## src/rtl/arb_pkg.sv

```systemverilog
// Shared types and helpers for the round-robin hold arbiter family.
package arb_pkg;

  typedef enum logic [1:0] {
    ST_IDLE  = 2'd0,
    ST_OWNED = 2'd1,
    ST_EVICT = 2'd2
  } arb_state_e;

  // Bits needed to encode 0..range-1, never less than one bit.
  function automatic int arb_width(input int range);
    return (range <= 2) ? 1 : $clog2(range);
  endfunction

  // Reset value of last_owner, chosen so that requester 0 wins first.
  function automatic int rst_last_owner(input int n);
    return n - 1;
  endfunction

endpackage

```

## src/rtl/rr_pick.sv

```systemverilog
// Rotating priority encoder: first set request bit scanning cyclically from
// the entry after i_last_owner.
module rr_pick
  import arb_pkg::*;
#(
  parameter int N    = 4,
  parameter int ID_W = arb_width(N)
) (
  input  logic [N-1:0]    i_req,
  input  logic [ID_W-1:0] i_last_owner,
  output logic            o_any,
  output logic [ID_W-1:0] o_winner
);

  logic            w_found;
  logic [ID_W-1:0] w_winner;
  logic [ID_W-1:0] w_sel;
  int              w_idx;

  always_comb begin
    w_found  = 1'b0;
    w_winner = '0;
    w_idx    = 0;
    w_sel    = '0;
    for (int k = 1; k <= N; k++) begin
      w_idx = (int'(i_last_owner) + k) % N;
      w_sel = ID_W'(w_idx);
      if (!w_found && i_req[w_sel]) begin
        w_found  = 1'b1;
        w_winner = w_sel;
      end
    end
  end

  assign o_any    = |i_req;
  assign o_winner = w_winner;

endmodule

```

## src/rtl/rr_hold_arbiter.sv

```systemverilog
// Round-robin arbiter for one shared resource with a per-ownership hold limit
// and a one-cycle turnaround gap after a forced eviction.
module rr_hold_arbiter
  import arb_pkg::*;
#(
  parameter int N        = 4,
  parameter int MAX_HOLD = 8,
  parameter int ID_W     = arb_width(N),
  parameter int CNT_W    = arb_width(MAX_HOLD + 1)
) (
  input  logic            i_clk,
  input  logic            i_rst,
  input  logic [N-1:0]    i_req,
  output logic [N-1:0]    o_gnt,
  output logic            o_gnt_valid,
  output logic [ID_W-1:0] o_gnt_id,
  output logic            o_hold_expired
);

  localparam logic [ID_W-1:0]  RST_LAST_OWNER = ID_W'(rst_last_owner(N));
  localparam logic [CNT_W-1:0] HOLD_LIMIT     = CNT_W'(MAX_HOLD);
  localparam bit               HOLD_EN        = (MAX_HOLD != 0);

  arb_state_e       r_state, w_state_nxt;
  logic [N-1:0]     r_gnt, w_gnt_nxt;
  logic             r_gnt_valid;
  logic [ID_W-1:0]  r_gnt_id, w_gnt_id_nxt;
  logic [ID_W-1:0]  r_last_owner, w_last_owner_nxt;
  logic [CNT_W-1:0] r_hold_cnt, w_hold_cnt_nxt;
  logic             r_hold_expired, w_hold_expired_nxt;

  logic             w_owned, w_owner_req, w_at_limit;
  logic             w_release, w_evict, w_keep, w_take;
  logic [ID_W-1:0]  w_pick_from, w_winner;
  logic             w_any;

  assign w_owned     = (r_state == ST_OWNED);
  assign w_owner_req = i_req[r_gnt_id];
  assign w_at_limit  = HOLD_EN && (r_hold_cnt == HOLD_LIMIT);
  assign w_release   = w_owned && !w_owner_req;
  assign w_evict     = w_owned && w_owner_req && w_at_limit;
  assign w_keep      = w_owned && w_owner_req && !w_at_limit;
  assign w_take      = w_any && (!w_owned || w_release);
  // On a voluntary release the owner's bit is already clear, so scanning from it is fair.
  assign w_pick_from = w_owned ? r_gnt_id : r_last_owner;

  rr_pick #(
    .N    (N),
    .ID_W (ID_W)
  ) u_pick (
    .i_req        (i_req),
    .i_last_owner (w_pick_from),
    .o_any        (w_any),
    .o_winner     (w_winner)
  );

  always_ff @(posedge i_clk) begin
    if (i_rst) begin
      r_state        <= ST_IDLE;
      r_gnt          <= '0;
      r_gnt_valid    <= 1'b0;
      r_gnt_id       <= '0;
      r_last_owner   <= RST_LAST_OWNER;
      r_hold_cnt     <= '0;
      r_hold_expired <= 1'b0;
    end else begin
      r_state        <= w_state_nxt;
      r_gnt          <= w_gnt_nxt;
      r_gnt_valid    <= |w_gnt_nxt;
      r_gnt_id       <= w_gnt_id_nxt;
      r_last_owner   <= w_last_owner_nxt;
      r_hold_cnt     <= w_hold_cnt_nxt;
      r_hold_expired <= w_hold_expired_nxt;
    end
  end

  always_comb begin
    w_state_nxt = r_state;
    unique case (r_state)
      ST_IDLE, ST_EVICT: w_state_nxt = w_any ? ST_OWNED : ST_IDLE;
      ST_OWNED: begin
        if (w_release)    w_state_nxt = w_any ? ST_OWNED : ST_IDLE;
        else if (w_evict) w_state_nxt = ST_EVICT;
      end
      default:           w_state_nxt = ST_IDLE;
    endcase
  end

  always_comb begin
    w_gnt_nxt          = '0;
    w_gnt_id_nxt       = r_gnt_id;
    w_hold_cnt_nxt     = '0;
    w_last_owner_nxt   = r_last_owner;
    w_hold_expired_nxt = w_evict;
    if (w_release || w_evict) w_last_owner_nxt = r_gnt_id;
    if (w_take) begin
      w_gnt_nxt      = N'(1) << w_winner;
      w_gnt_id_nxt   = w_winner;
      w_hold_cnt_nxt = CNT_W'(1);
    end else if (w_keep) begin
      w_gnt_nxt      = r_gnt;
      w_hold_cnt_nxt = (HOLD_EN && r_hold_cnt != HOLD_LIMIT) ? r_hold_cnt + 1'b1 : r_hold_cnt;
    end
  end

  assign o_gnt          = r_gnt;
  assign o_gnt_valid    = r_gnt_valid;
  assign o_gnt_id       = r_gnt_id;
  assign o_hold_expired = r_hold_expired;

endmodule

```

## config.mk

```make
export PLATFORM = ihp-sg13g2
export DESIGN_NAME = rr_hold_arbiter
export DESIGN_NICKNAME = d
export VERILOG_FILES = /design/src/rtl/arb_pkg.sv /design/src/rtl/rr_pick.sv /design/src/rtl/rr_hold_arbiter.sv
export SDC_FILE = /design/constraint.sdc
export NUM_CORES = 1
export LEC_CHECK = 0
export ABC_AREA = 0
export BUFFER_PORTS_ARGS = -buffer_cell sg13g2_buf_1
export CAP_MARGIN = 20
export CORE_AREA = 35 35 98 101
export DETAILED_ROUTE_END_ITERATION = 10
export DIE_AREA = 0 0 133 136
export PLACE_DENSITY = 0.72
export SETUP_SLACK_MARGIN = 0.2
export SYNTH_ARGS = -nofsm -noshare
export SYNTH_HDL_FRONTEND = slang
export SYNTH_SLANG_ARGS = --single-unit
```

## constraint.sdc

```tcl
create_clock -name i_clk -period 1.2 [get_ports i_clk]
set_input_delay 0.12 -clock i_clk [delete_from_list [all_inputs] [get_ports i_clk]]
set_output_delay 0.12 -clock i_clk [all_outputs]
set_load 0.02 [all_outputs]
```

==> results of run 1 <==
[how the worst min path moves through the flow]
stage	startpoint	end	depth (start not counted)
after global placement	o_gnt[0]$_SDFF_PP0_	o_gnt[0]$_SDFF_PP0_	2
after global routing	i_rst	r_state[0]$_SDFFE_PP0P_	2
after detailed placement	o_gnt[0]$_SDFF_PP0_	o_gnt[0]$_SDFF_PP0_	2
final	i_rst	r_state[0]$_SDFFE_PP0P_	2
after CTS	i_rst	r_state[0]$_SDFFE_PP0P_	2
after floorplan	i_rst	o_gnt_id[1]$_SDFFE_PP0P_	1
[layer usage]
metal,vias to the layer above,track usage
Metal1,475,-
Metal4,0,0.00431
Metal2,382,0.0789
Metal5,-,0
Metal3,44,0.0377
[stage by stage]
step	setup TNS, ns	instance area [sq um]	hold slack, ns
2_1_floorplan	0	1830	0.173
3_3_place_gp	0	1950	0.286
3_5_place_dp	-0.0151	1950	0.294
4_1_cts	0	2130	0.170
5_1_grt	-0.254	2150	0.167
6_report	0	2150	0.180
[registers in the layout, summed over array words and instances (netlist names)]
| register | flops |
|---|---|
| o_gnt_id | 2 |
| r_last_owner | 2 |
| o_hold_expired | 1 |
| r_state | 2 |
| r_hold_cnt | 4 |
| o_gnt_valid | 1 |
| o_gnt | 4 |
[power groups by stage]
| stage | combinational (mW) | sequential, mW | clock, mW |
|---|---|---|---|
| global route | 0.399 | 0.823 | 0.275 |
| detailed placement | 0.299 | 0.834 | 0 |
| global placement | 0.292 | 0.833 | 0 |
| CTS | 0.347 | 0.820 | 0.252 |
| finish | 0.366 | 0.819 | 0.243 |
| floorplan | 0.201 | 0.846 | 0 |
[cells by family after synthesis]
| logic type | count (synthesis) |
|---|---|
| muxes | 7 |
| buffers and inverters | 7 |
| other | 1 |
| xor gates and xnor gates | 3 |
| and+or+nand+nor | 47 |
| DFF | 16 |
| AOI/OAI and AO/OA | 24 |
[timing repair]
action                     CTS  global route
pin swaps                   10             9
setup buffers               12             1
gates cloned                 0             0
gates resized for setup      8             5
setup endpoints to repair   12            14
[cell type report]
| class | count | area [sq um] | share of cell area |
|---|---|---|---|
| Multi-Input combinational cell | 81 | 891 | 0.414 |
| Sequential cell | 16 | 787 | 0.366 |
| Timing Repair Buffer | 33 | 259 | 0.120 |
| Tie cell | 16 | 116 | 0.0539 |
| Clock buffer | 8 | 67.1 | 0.0312 |
| Inverter | 6 | 32.7 | 0.0152 |
[worst register-to-register path: stages, from the launching register on]
cell and delay [ns]:
dfrbpq_1 0.19, nor2b_2 0.17, mux2_2 0.24, a221oi_1 0.14, buf_2 0.13, o21ai_1 0.08, o21ai_1 0.10
[placed cells by master (no fill, tap or decap), drive strengths merged]
| cell type | count |
|---|---|
| buf | 41 |
| nor2b | 3 |
| nand2b | 7 |
| tiehi | 16 |
| nor3 | 2 |
| nand2 | 11 |
| and2 | 5 |
| a21oi | 7 |
| or2 | 3 |
| xnor2 | 2 |
| mux2 | 6 |
| o21ai | 10 |
| or4 | 1 |
| and4 | 2 |
| nand3 | 5 |
| inv | 6 |
| mux4 | 1 |
| nor4 | 2 |
| xor2 | 1 |
| a21o | 3 |
| dfrbpq | 16 |
| a221oi | 4 |
| nor2 | 6 |
[cells in the mapped netlist, drive strengths merged (2+ instances only)]
cell,count,area [sq um]
nor4,2,21.8
and2,5,45.4
nand2b,7,63.5
nor2b,3,30.8
inv,6,32.7
nand2,11,79.8
and4,2,29.0
nor2,6,43.5
mux2,6,109
a21o,3,38.1
nor3,2,25.4
dfrbpq,16,784
nand3,5,45.4
o21ai,10,90.7
a221oi,4,58.1
or2,3,30.8
a21oi,7,63.5
xnor2,2,29.0
==> impl_metrics.env, run 1 <==
export IMPL_status="complete, no violations"
export IMPL_preCtsSetupSlack_ns=-0.00759
export IMPL_avgSynthCellArea_sq_um=16.4
export IMPL_synth_cell_types=26
export IMPL_cts_clk_slew_worst_paths_ns=0.06
export IMPL_slew_viol_final=0
export IMPL_wl_per_cell_um=22.8
export IMPL_clkPwrFrac=0.170
export IMPL_setup_ws_ns=0.0179
export IMPL_final_antenna_net_count=0
export IMPL_internal_power_mw=1.07
export IMPL_grt_pass1_wl_um=5700
export IMPL_clock_latency_ns=0.20
export IMPL_fin_cells=160
export IMPL_power_total_mw=1.43
export IMPL_tritoncts_num_buffers=5
export IMPL_yosys_most_used_dff="dfrbpq_1"
export IMPL_initial_core_util=0.452
export IMPL_startpoint_type="register"
export IMPL_dr_pass1_iters=4
export IMPL_sequentialPowerShare=0.574
export IMPL_r2r_setup_slack_ns=0.02
export IMPL_p_sw_frac=0.252
export IMPL_num_antenna_cells=0
export IMPL_fin_skew_ns=0.0104
export IMPL_holdBufCountCts=0
export IMPL_synthMuxAreaShare=0.0855
export IMPL_fin_nets=165
export IMPL_cts_buffer_depth=2
export IMPL_drive_above_1_share=0.169
export IMPL_synth_compound_gate_area_share=0.146
export IMPL_rsz0062_at_grt="yes"
export IMPL_chipWidth_um=133
export IMPL_highest_layer="Metal4"
export IMPL_crit_family="compound AO/OA/AOI/OAI gates"
export IMPL_path_depth=6
export IMPL_ys_seq_elements=16
export IMPL_post_route_period_util=0.985
export IMPL_place_inst=139
export IMPL_cts_tree="built"
export IMPL_grt_max_degree=9
export IMPL_rr_worst_depth=6
export IMPL_critPathArrivalTime_ns=1.25
export IMPL_cpPeakStageDelay_ns=0.24
export IMPL_fmaxAchievable_mhz=846
export IMPL_metal2_length_um=2020
export IMPL_power_density_nw_per_um2=663
export IMPL_die_area_sq_um=18100
export IMPL_tapCellCount=0
export IMPL_drt_total_wl_um=3640
export IMPL_crit_path_top_delay_cell="mux2_2"
export IMPL_slew_headroom=0.910
export IMPL_clock_sink_count=16
export IMPL_syn_cell_area_sq_um=1720
export IMPL_antenna_found_initial=0
export IMPL_syn_to_final_growth_pct=25.3
export IMPL_dr_wl_metal3_um=1330
export IMPL_place_gp_congestion=0.484
export IMPL_drv_fanout=0
export IMPL_cpMostUsedCell="o21ai_1"
export IMPL_cp_end_kind="register"
export IMPL_clockRootBuffer="buf_2"
export IMPL_port_buffer_count=13
export IMPL_drtIter0Drc=60
export IMPL_worstPathMaxFanout=6
export IMPL_grt_pass1_vias=890
export IMPL_peakVddDrop_mv=3.72
export IMPL_grt_use_total=0.0288
export IMPL_reg2reg_to="o_gnt[2]$_SDFF_PP0_"
export IMPL_cp_startpoint="r_state[0]$_SDFFE_PP0P_"
export IMPL_critPathCapture="o_gnt[2]$_SDFF_PP0_"
export IMPL_h_tree_depth=2
export IMPL_required_ns=1.26
export IMPL_dr_wl_metal4_um=292
export IMPL_drc=0
export IMPL_utilization=0.566
export IMPL_setup_violations=0
export IMPL_p_leak_nw=111
export IMPL_io_pins=14
export IMPL_synth_comb_area_leader="simple AND/OR/NAND/NOR gates"
export IMPL_hp_class="in2reg"
export IMPL_p_switching_mw=0.360
export IMPL_grt_overflow_total=0
export IMPL_synthCells=105
export IMPL_synthXorXnorAreaFrac=0.0253
export IMPL_fillCellCount=226
export IMPL_maxCapViolCount=0
export IMPL_rows=16
export IMPL_tightest_slew_ns=0.226
export IMPL_coreArea_sq_um=3800
export IMPL_hold_viol=0
export IMPL_crit_reg2reg_launch="r_state[0]$_SDFFE_PP0P_"
export IMPL_cp_cell_sequence="nor2b_2 > mux2_2 > a221oi_1 > buf_2 > o21ai_1 > o21ai_1"
export IMPL_ys_warn_count=1
export IMPL_comb_power_share=0.256
export IMPL_die_h_um=136
export IMPL_seq_area_frac_synth=0.456
export IMPL_dp_hpwl_um=2600
export IMPL_critPathBufInv=1
export IMPL_num_vias=901
export IMPL_synthSimpleGateAreaFrac=0.250
export IMPL_path_class="reg2reg"
export IMPL_via_per_inst=5.63
export IMPL_finalCriticalPeriod_ns=1.18
(Power assumes the default switching activity.)
==> inputs of run 2 (changes only) <==
--- a/config.mk
+++ b/config.mk
@@ -8,11 +8,14 @@
 export ABC_AREA = 0
 export BUFFER_PORTS_ARGS = -buffer_cell sg13g2_buf_1
 export CAP_MARGIN = 20
+export CELL_PAD_IN_SITES_DETAIL_PLACEMENT = 1
+export CELL_PAD_IN_SITES_GLOBAL_PLACEMENT = 1
 export CORE_AREA = 35 35 98 101
 export DETAILED_ROUTE_END_ITERATION = 10
 export DIE_AREA = 0 0 133 136
-export PLACE_DENSITY = 0.72
+export PLACE_DENSITY = 0.8
 export SETUP_SLACK_MARGIN = 0.2
 export SYNTH_ARGS = -nofsm -noshare
 export SYNTH_HDL_FRONTEND = slang
+export SYNTH_HIERARCHICAL = 1
 export SYNTH_SLANG_ARGS = --single-unit
==> impl_metrics.env, run 2 <==
export IMPL_place_gp_congestion=0.472
export IMPL_drv_fanout=0
export IMPL_dr_pass1_iters=4
export IMPL_clock_latency_ns=0.19
export IMPL_cts_clk_slew_worst_paths_ns=0.06
export IMPL_hold_path_startpoint="i_rst"
export IMPL_cts_buffer_depth=2
export IMPL_wl_per_cell_um=22.5
export IMPL_comb_power_share=0.347
export IMPL_cts_tree="built"
export IMPL_reg2reg_to="o_gnt[1]$_SDFF_PP0_"
export IMPL_sequentialPowerShare=0.536
export IMPL_drive_above_1_share=0.129
export IMPL_synthCells=95
export IMPL_grt_pass1_vias=797
export IMPL_fin_skew_ns=0.0152
export IMPL_synthTopCellsByArea="dfrbpq_1 (51%), a21oi_1 (6.4%), o21ai_1 (4.1%), nand4_1 (3.5%), nand2_1 (3.3%)"
export IMPL_synthTopCellsByCount="dfrbpq_1 (16), a21oi_1 (11), inv_1 (8)"
export IMPL_grt_overflow_total=0
export IMPL_hold_end="o_gnt_id[0]$_SDFFE_PP0P_"
export IMPL_setup_violations=2
export IMPL_fin_nets=148
export IMPL_initial_core_util=0.407
export IMPL_path_class="reg2reg"
export IMPL_grt_pass1_wl_um=4900
export IMPL_violations="setup timing"
export IMPL_grt_use_total=0.0248
export IMPL_yosys_area_top_type_share=0.506
export IMPL_rsz0062_at_grt="yes"
export IMPL_syn_to_final_growth_pct=23.8
export IMPL_port_buffer_count=13
export IMPL_tapCellCount=0
export IMPL_layout_common_cells="buf_1 (24), tiehi (16), dfrbpq_1 (15)"
export IMPL_coreArea_sq_um=3800
export IMPL_ys_warn_count=4
export IMPL_chipWidth_um=133
export IMPL_synth_cell_types=26
export IMPL_critPathArrivalTime_ns=1.28
export IMPL_peakVddDrop_mv=3.58
export IMPL_avgSynthCellArea_sq_um=16.3
export IMPL_tns_ns=-0.0340
export IMPL_die_h_um=136
export IMPL_crit_reg2reg_launch="r_state[0]$_SDFFE_PP0P_"
export IMPL_power_density_nw_per_um2=891
export IMPL_maxCapViolCount=0
export IMPL_crit_path_top_delay_cell="mux2_2"
export IMPL_hold_viol=0
export IMPL_cpPeakStageDelay_ns=0.21
export IMPL_dp_hpwl_um=2500
export IMPL_status="finished with violations"
export IMPL_r2r_setup_slack_ns=-0.03
export IMPL_via_per_inst=5.46
export IMPL_setup_ws_ns=-0.0304
export IMPL_ys_seq_elements=16
export IMPL_holdBufCountCts=0
export IMPL_clkPwrFrac=0.117
export IMPL_yosys_most_used_dff="dfrbpq_1"
export IMPL_rows=16
export IMPL_internal_power_mw=1.22
export IMPL_grt_max_degree=9
export IMPL_clockRootBuffer="buf_2"
export IMPL_drc=0
export IMPL_fmaxAchievable_mhz=813
export IMPL_place_inst=128
export IMPL_cpMostUsedCell="o21ai_1"
export IMPL_utilization=0.504
export IMPL_final_common_cell="buf_1"
export IMPL_slew_headroom=0.937
export IMPL_highest_layer="Metal4"
export IMPL_clock_sink_count=16
export IMPL_seq_area_frac_synth=0.506
export IMPL_yosys_area_top_type="dfrbpq_1"
export IMPL_fillCellCount=279
export IMPL_num_vias=765
export IMPL_finalCriticalPeriod_ns=1.23
export IMPL_power_total_mw=1.71
export IMPL_antenna_found_initial=0
export IMPL_synth_most_common_cell="dfrbpq_1"
export IMPL_final_antenna_net_count=0
export IMPL_tightest_slew_ns=0.157
export IMPL_post_route_period_util=1.03
export IMPL_metal2_length_um=1810
export IMPL_die_area_sq_um=18100
export IMPL_dr_wl_metal3_um=1300
export IMPL_p_leak_nw=109
export IMPL_cp_cell_sequence="nor2b_2 > mux2_2 > mux2_1 > a22oi_1 > o21ai_1 > buf_2 > nand4_1 > o21ai_1"
export IMPL_rr_worst_depth=8
export IMPL_drtIter0Drc=36
export IMPL_required_ns=1.25
export IMPL_min_delay_path_depth=2
export IMPL_io_pins=14
export IMPL_cp_end_kind="register"
export IMPL_h_tree_depth=2
export IMPL_p_sw_frac=0.287
export IMPL_slew_viol_final=0
export IMPL_hp_class="in2reg"
export IMPL_tritoncts_num_buffers=5
export IMPL_syn_cell_area_sq_um=1550
export IMPL_fin_cells=140
export IMPL_startpoint_type="register"
export IMPL_drt_total_wl_um=3150
export IMPL_worstPathMaxFanout=4
export IMPL_dr_wl_metal4_um=42
export IMPL_num_antenna_cells=0
export IMPL_p_switching_mw=0.491
## run 2: repair_timing
| item | CTS | global route |
|---|---|---|
| gates resized for setup | 3 | 4 |
| pin swaps | 2 | 3 |
| setup buffers | 5 | 2 |
| endpoints found under the setup margin | 14 | 15 |
## run 2: worst max path at each step
stage / end / start / slack (ns)
floorplan: o_gnt[0]$_SDFF_PP0_ / r_state[0]$_SDFFE_PP0P_ / -0.003
global placement: o_gnt[2]$_SDFF_PP0_ / r_state[0]$_SDFFE_PP0P_ / 0.04
detailed placement: o_gnt[1]$_SDFF_PP0_ / r_state[0]$_SDFFE_PP0P_ / -0.03
CTS: o_gnt[1]$_SDFF_PP0_ / r_state[0]$_SDFFE_PP0P_ / -0.03
global route: o_gnt[1]$_SDFF_PP0_ / r_state[0]$_SDFFE_PP0P_ / -0.13
finish: o_gnt[1]$_SDFF_PP0_ / r_state[0]$_SDFFE_PP0P_ / -0.03
## run 2: power by group through the flow
| stage | combinational (mW) | clock [mW] | sequential, mW |
|---|---|---|---|
| after floorplan | 0.345 | 0 | 0.956 |
| after global placement | 0.517 | 0 | 0.929 |
| after detailed placement | 0.534 | 0 | 0.932 |
| after CTS | 0.572 | 0.208 | 0.918 |
| after global routing | 0.654 | 0.227 | 0.927 |
| final | 0.593 | 0.199 | 0.916 |
## run 2: kinds of logic after synthesis
kind of cell / Yosys count / share of synthesized area
AND/OR/NAND/NOR: 40 / 0.235
AO/OA/AOI/OAI: 20 / 0.122
flip-flops: 16 / 0.506
buffers and inverters: 11 / 0.0433
multiplexers: 4 / 0.0609
XOR/XNOR: 3 / 0.0281
other: 1 / 0.00468
## run 2: area by class of cell
cell class / count / area, sq um / share of cell area
inverter: 8 / 43.5 / 0.0227
clock buffer: 5 / 45.4 / 0.0237
multi-input combinational: 67 / 717 / 0.374
tie: 16 / 116 / 0.0605
timing repair buffer: 28 / 210 / 0.110
sequential: 16 / 786 / 0.410
## run 2: per-stage QoR
| stage | setup slack (ns) | area [sq um] | hold slack [ns] |
|---|---|---|---|
| 4_1_cts | -0.0312 | 1890 | 0.117 |
| 6_report | -0.0304 | 1920 | 0.121 |
| 3_5_place_dp | -0.0335 | 1790 | 0.309 |
| 2_1_floorplan | -0.00334 | 1670 | 0.275 |
| 5_1_grt | -0.129 | 1920 | 0.109 |
| 3_3_place_gp | 0.0396 | 1790 | 0.308 |
## run 2: worst max-delay path, delay by kind of cell (launching register included)
kind                   cells  cell delay (ns)
DFF                        1             0.19
buffers and inverters      1             0.12
muxes                      2             0.35
AOI/OAI and AO/OA          3             0.19
and+or+nand+nor            2             0.23
## run 2: per-layer routing
| metal | vias to the layer above | GRT usage |
|---|---|---|
| Metal2 | 343 | 0.0626 |
| Metal3 | 8 | 0.0393 |
| Metal1 | 414 | - |
| Metal4 | 0 | 0 |
| Metal5 | - | 0 |
==> inputs of run 3 (changes only) <==
--- a/config.mk
+++ b/config.mk
@@ -5,15 +5,15 @@
 export SDC_FILE = /design/constraint.sdc
 export NUM_CORES = 1
 export LEC_CHECK = 0
-export ABC_AREA = 0
+export ABC_AREA = 1
 export BUFFER_PORTS_ARGS = -buffer_cell sg13g2_buf_1
 export CAP_MARGIN = 20
 export CELL_PAD_IN_SITES_DETAIL_PLACEMENT = 1
 export CELL_PAD_IN_SITES_GLOBAL_PLACEMENT = 1
-export CORE_AREA = 35 35 98 101
+export CORE_MARGIN = 35
+export CORE_UTILIZATION = 44
 export DETAILED_ROUTE_END_ITERATION = 10
-export DIE_AREA = 0 0 133 136
-export PLACE_DENSITY = 0.8
+export PLACE_DENSITY = 0.88
 export SETUP_SLACK_MARGIN = 0.2
 export SYNTH_ARGS = -nofsm -noshare
 export SYNTH_HDL_FRONTEND = slang
==> impl_metrics.env, run 3 <==
export IMPL_status="finished with violations"
export IMPL_violations="setup timing"
export IMPL_clock_latency_ns=0.19
export IMPL_metal2_length_um=3320
export IMPL_layout_common_cells="buf_1 (49), nand2_1 (24), nand2_2 (22)"
export IMPL_cts_buffer_depth=2
export IMPL_port_buffer_count=13
export IMPL_die_h_um=136
export IMPL_slew_viol_final=0
export IMPL_p_leak_nw=67.8
export IMPL_finalCriticalPeriod_ns=1.85
export IMPL_fillCellCount=296
export IMPL_drive_above_1_share=0.289
export IMPL_initial_core_util=0.483
export IMPL_post_route_period_util=1.54
export IMPL_synthCells=146
export IMPL_hp_class="in2reg"
export IMPL_grt_pass1_vias=1271
export IMPL_fin_nets=233
export IMPL_hold_path_startpoint="i_rst"
export IMPL_path_class="reg2reg"
export IMPL_power_density_nw_per_um2=1260
export IMPL_holdBufCountCts=0
export IMPL_fmaxAchievable_mhz=541
export IMPL_power_total_mw=3.37
export IMPL_drc=0
export IMPL_setup_ws_ns=-0.649
export IMPL_grt_use_total=0.0408
export IMPL_h_tree_depth=2
export IMPL_min_delay_path_depth=2
export IMPL_num_antenna_cells=0
export IMPL_holdWs_ns=0.139
export IMPL_cts_clk_slew_worst_paths_ns=0.06
export IMPL_setup_violations=12
export IMPL_reg2reg_to="o_gnt[3]$_SDFF_PP0_"
export IMPL_seq_area_frac_synth=0.408
export IMPL_ys_seq_elements=16
export IMPL_dr_pass1_iters=4
export IMPL_antenna_found_initial=0
export IMPL_hold_end="o_gnt[3]$_SDFF_PP0_"
export IMPL_design_area_sq_um=2680
export IMPL_ys_warn_count=4
export IMPL_rsz0062_at_grt="yes"
export IMPL_yosys_most_used_dff="dfrbpq_1"
export IMPL_utilization=0.674
export IMPL_fin_skew_ns=0.0132
export IMPL_syn_cell_area_sq_um=1920
export IMPL_num_vias=1304
export IMPL_yosys_area_top_type_share=0.408
export IMPL_cp_end_kind="register"
export IMPL_maxCapViolCount=0
export IMPL_synthTopCellsByCount="nand2_1 (36), dfrbpq_1 (16), nor2_1 (15)"
export IMPL_slew_headroom=0.886
export IMPL_place_gp_congestion=0.475
export IMPL_die_area_sq_um=18500
export IMPL_peakVddDrop_mv=16.7
export IMPL_syn_to_final_growth_pct=39.6
export IMPL_clockRootBuffer="buf_2"
export IMPL_drt_total_wl_um=6140
export IMPL_dr_wl_metal4_um=445
export IMPL_grt_pass1_wl_um=8380
export IMPL_final_antenna_net_count=0
export IMPL_chipWidth_um=136
export IMPL_tritoncts_num_buffers=5
export IMPL_r2r_setup_slack_ns=-0.65
export IMPL_io_pins=14
export IMPL_tns_ns=-4.55
export IMPL_drv_fanout=0
export IMPL_rr_worst_depth=16
export IMPL_dp_hpwl_um=3580
export IMPL_dpl_cell_area_sq_um=2280
export IMPL_tightest_slew_ns=0.286
export IMPL_clock_sink_count=16
export IMPL_grt_overflow_total=0
export IMPL_cts_tree="built"
export IMPL_hold_viol=0
export IMPL_synth_cell_types=23
export IMPL_wl_per_cell_um=27.3
export IMPL_grt_max_degree=9
export IMPL_dr_wl_metal3_um=2380
export IMPL_critPathArrivalTime_ns=1.92
export IMPL_yosys_area_top_type="dfrbpq_1"
export IMPL_crit_reg2reg_launch="r_state[0]$_SDFFE_PP0P_"
export IMPL_avgSynthCellArea_sq_um=13.2
export IMPL_coreArea_sq_um=3980
export IMPL_tapCellCount=0
export IMPL_worstPathMaxFanout=4
export IMPL_required_ns=1.28
export IMPL_startpoint_type="register"
export IMPL_synth_most_common_cell="nand2_1"
export IMPL_rows=16
export IMPL_drtIter0Drc=77
export IMPL_via_per_inst=5.80
export IMPL_synthTopCellsByArea="dfrbpq_1 (41%), nand2_1 (14%), a21oi_1 (6.6%), nand2_2 (5.7%), nor2_1 (5.7%)"
export IMPL_final_common_cell="buf_1"
## run 3: cell count changes after synthesis, sizes merged, moves of 3 or more
cell    previous run  this run
nor3               2         5
mux2               3         0
or2                4         0
nand3              4        10
nand2b             4         1
nor2b              4         7
nand4              5         1
nand2              7        46
inv                8        15
nor2               6        16
## run 3: cells by family (layout without fill, tap and decap cells)
| kind of cell | count (synthesis) | after routing | synth area share |
|---|---|---|---|
| other | 1 | 16 | 0.00378 |
| buffers and inverters | 18 | 82 | 0.0840 |
| DFF | 16 | 16 | 0.408 |
| xor gates and xnor gates | 3 | 3 | 0.0227 |
| AOI/OAI and AO/OA | 22 | 22 | 0.105 |
| and+or+nand+nor | 86 | 86 | 0.377 |
## run 3: cell type report
cell class / count / area [sq um] / share of cell area
Multi-Input combinational cell: 111 / 1090 / 0.406
Sequential cell: 16 / 787 / 0.294
Timing Repair Buffer: 62 / 546 / 0.204
Tie cell: 16 / 116 / 0.0433
Clock buffer: 5 / 45.4 / 0.0169
Inverter: 15 / 98.0 / 0.0365
## run 3: worst max path at each step
stage / start / endpoint / slack (ns)
after detailed placement: r_state[0]$_SDFFE_PP0P_ / o_gnt_valid$_SDFF_PP0_ / -0.51
after CTS: r_state[0]$_SDFFE_PP0P_ / o_gnt_valid$_SDFF_PP0_ / -0.49
after global placement: r_state[0]$_SDFFE_PP0P_ / o_gnt_valid$_SDFF_PP0_ / -0.44
final: r_state[0]$_SDFFE_PP0P_ / o_gnt[3]$_SDFF_PP0_ / -0.65
after global routing: r_state[0]$_SDFFE_PP0P_ / o_gnt_valid$_SDFF_PP0_ / -0.76
after floorplan: r_state[0]$_SDFFE_PP0P_ / o_gnt_valid$_SDFF_PP0_ / -0.30
## run 3: through the flow
| step | cells | worst slack [ns] |
|---|---|---|
| 2_1_floorplan | 161 | -0.301 |
| 3_3_place_gp | 196 | -0.440 |
| 3_5_place_dp | 196 | -0.514 |
| 4_1_cts | 218 | -0.491 |
| 5_1_grt | 225 | -0.756 |
| 6_report | 225 | -0.649 |
## run 3: per-layer routing
metal	part of all wire	GRT usage
Metal5	0	0
Metal2	0.54	0.106
Metal4	0.072	0.00445
Metal3	0.39	0.0586
## run 3: power breakdown
part / switching, mW / internal [mW]
logic: 1.27 / 0.961
clock network: 0.131 / 0.0827
registers: 0.0372 / 0.892
total: 1.44 / 1.94
## run 3: repair_timing
| item | CTS | global route |
|---|---|---|
| pin swaps | 13 | 11 |
| setup endpoints to repair | 14 | 16 |
| cloned | 0 | 0 |
| resized for setup | 23 | 17 |
| setup buffers | 17 | 7 |
## run 3: worst max-delay path, cell delays in order, from the launching register on
cell and delay, ns:
dfrbpq_2 0.20, nor2b_2 0.15, buf_8 0.11, nand2_1 0.05
o21ai_1 0.06, buf_2 0.15, xnor2_1 0.13, nand2_2 0.05
nand2_2 0.08, nor3_2 0.16, nor2b_2 0.06, nor2_2 0.10
nand2_2 0.08, inv_2 0.03, nand3_1 0.13, buf_1 0.12
a21oi_2 0.07
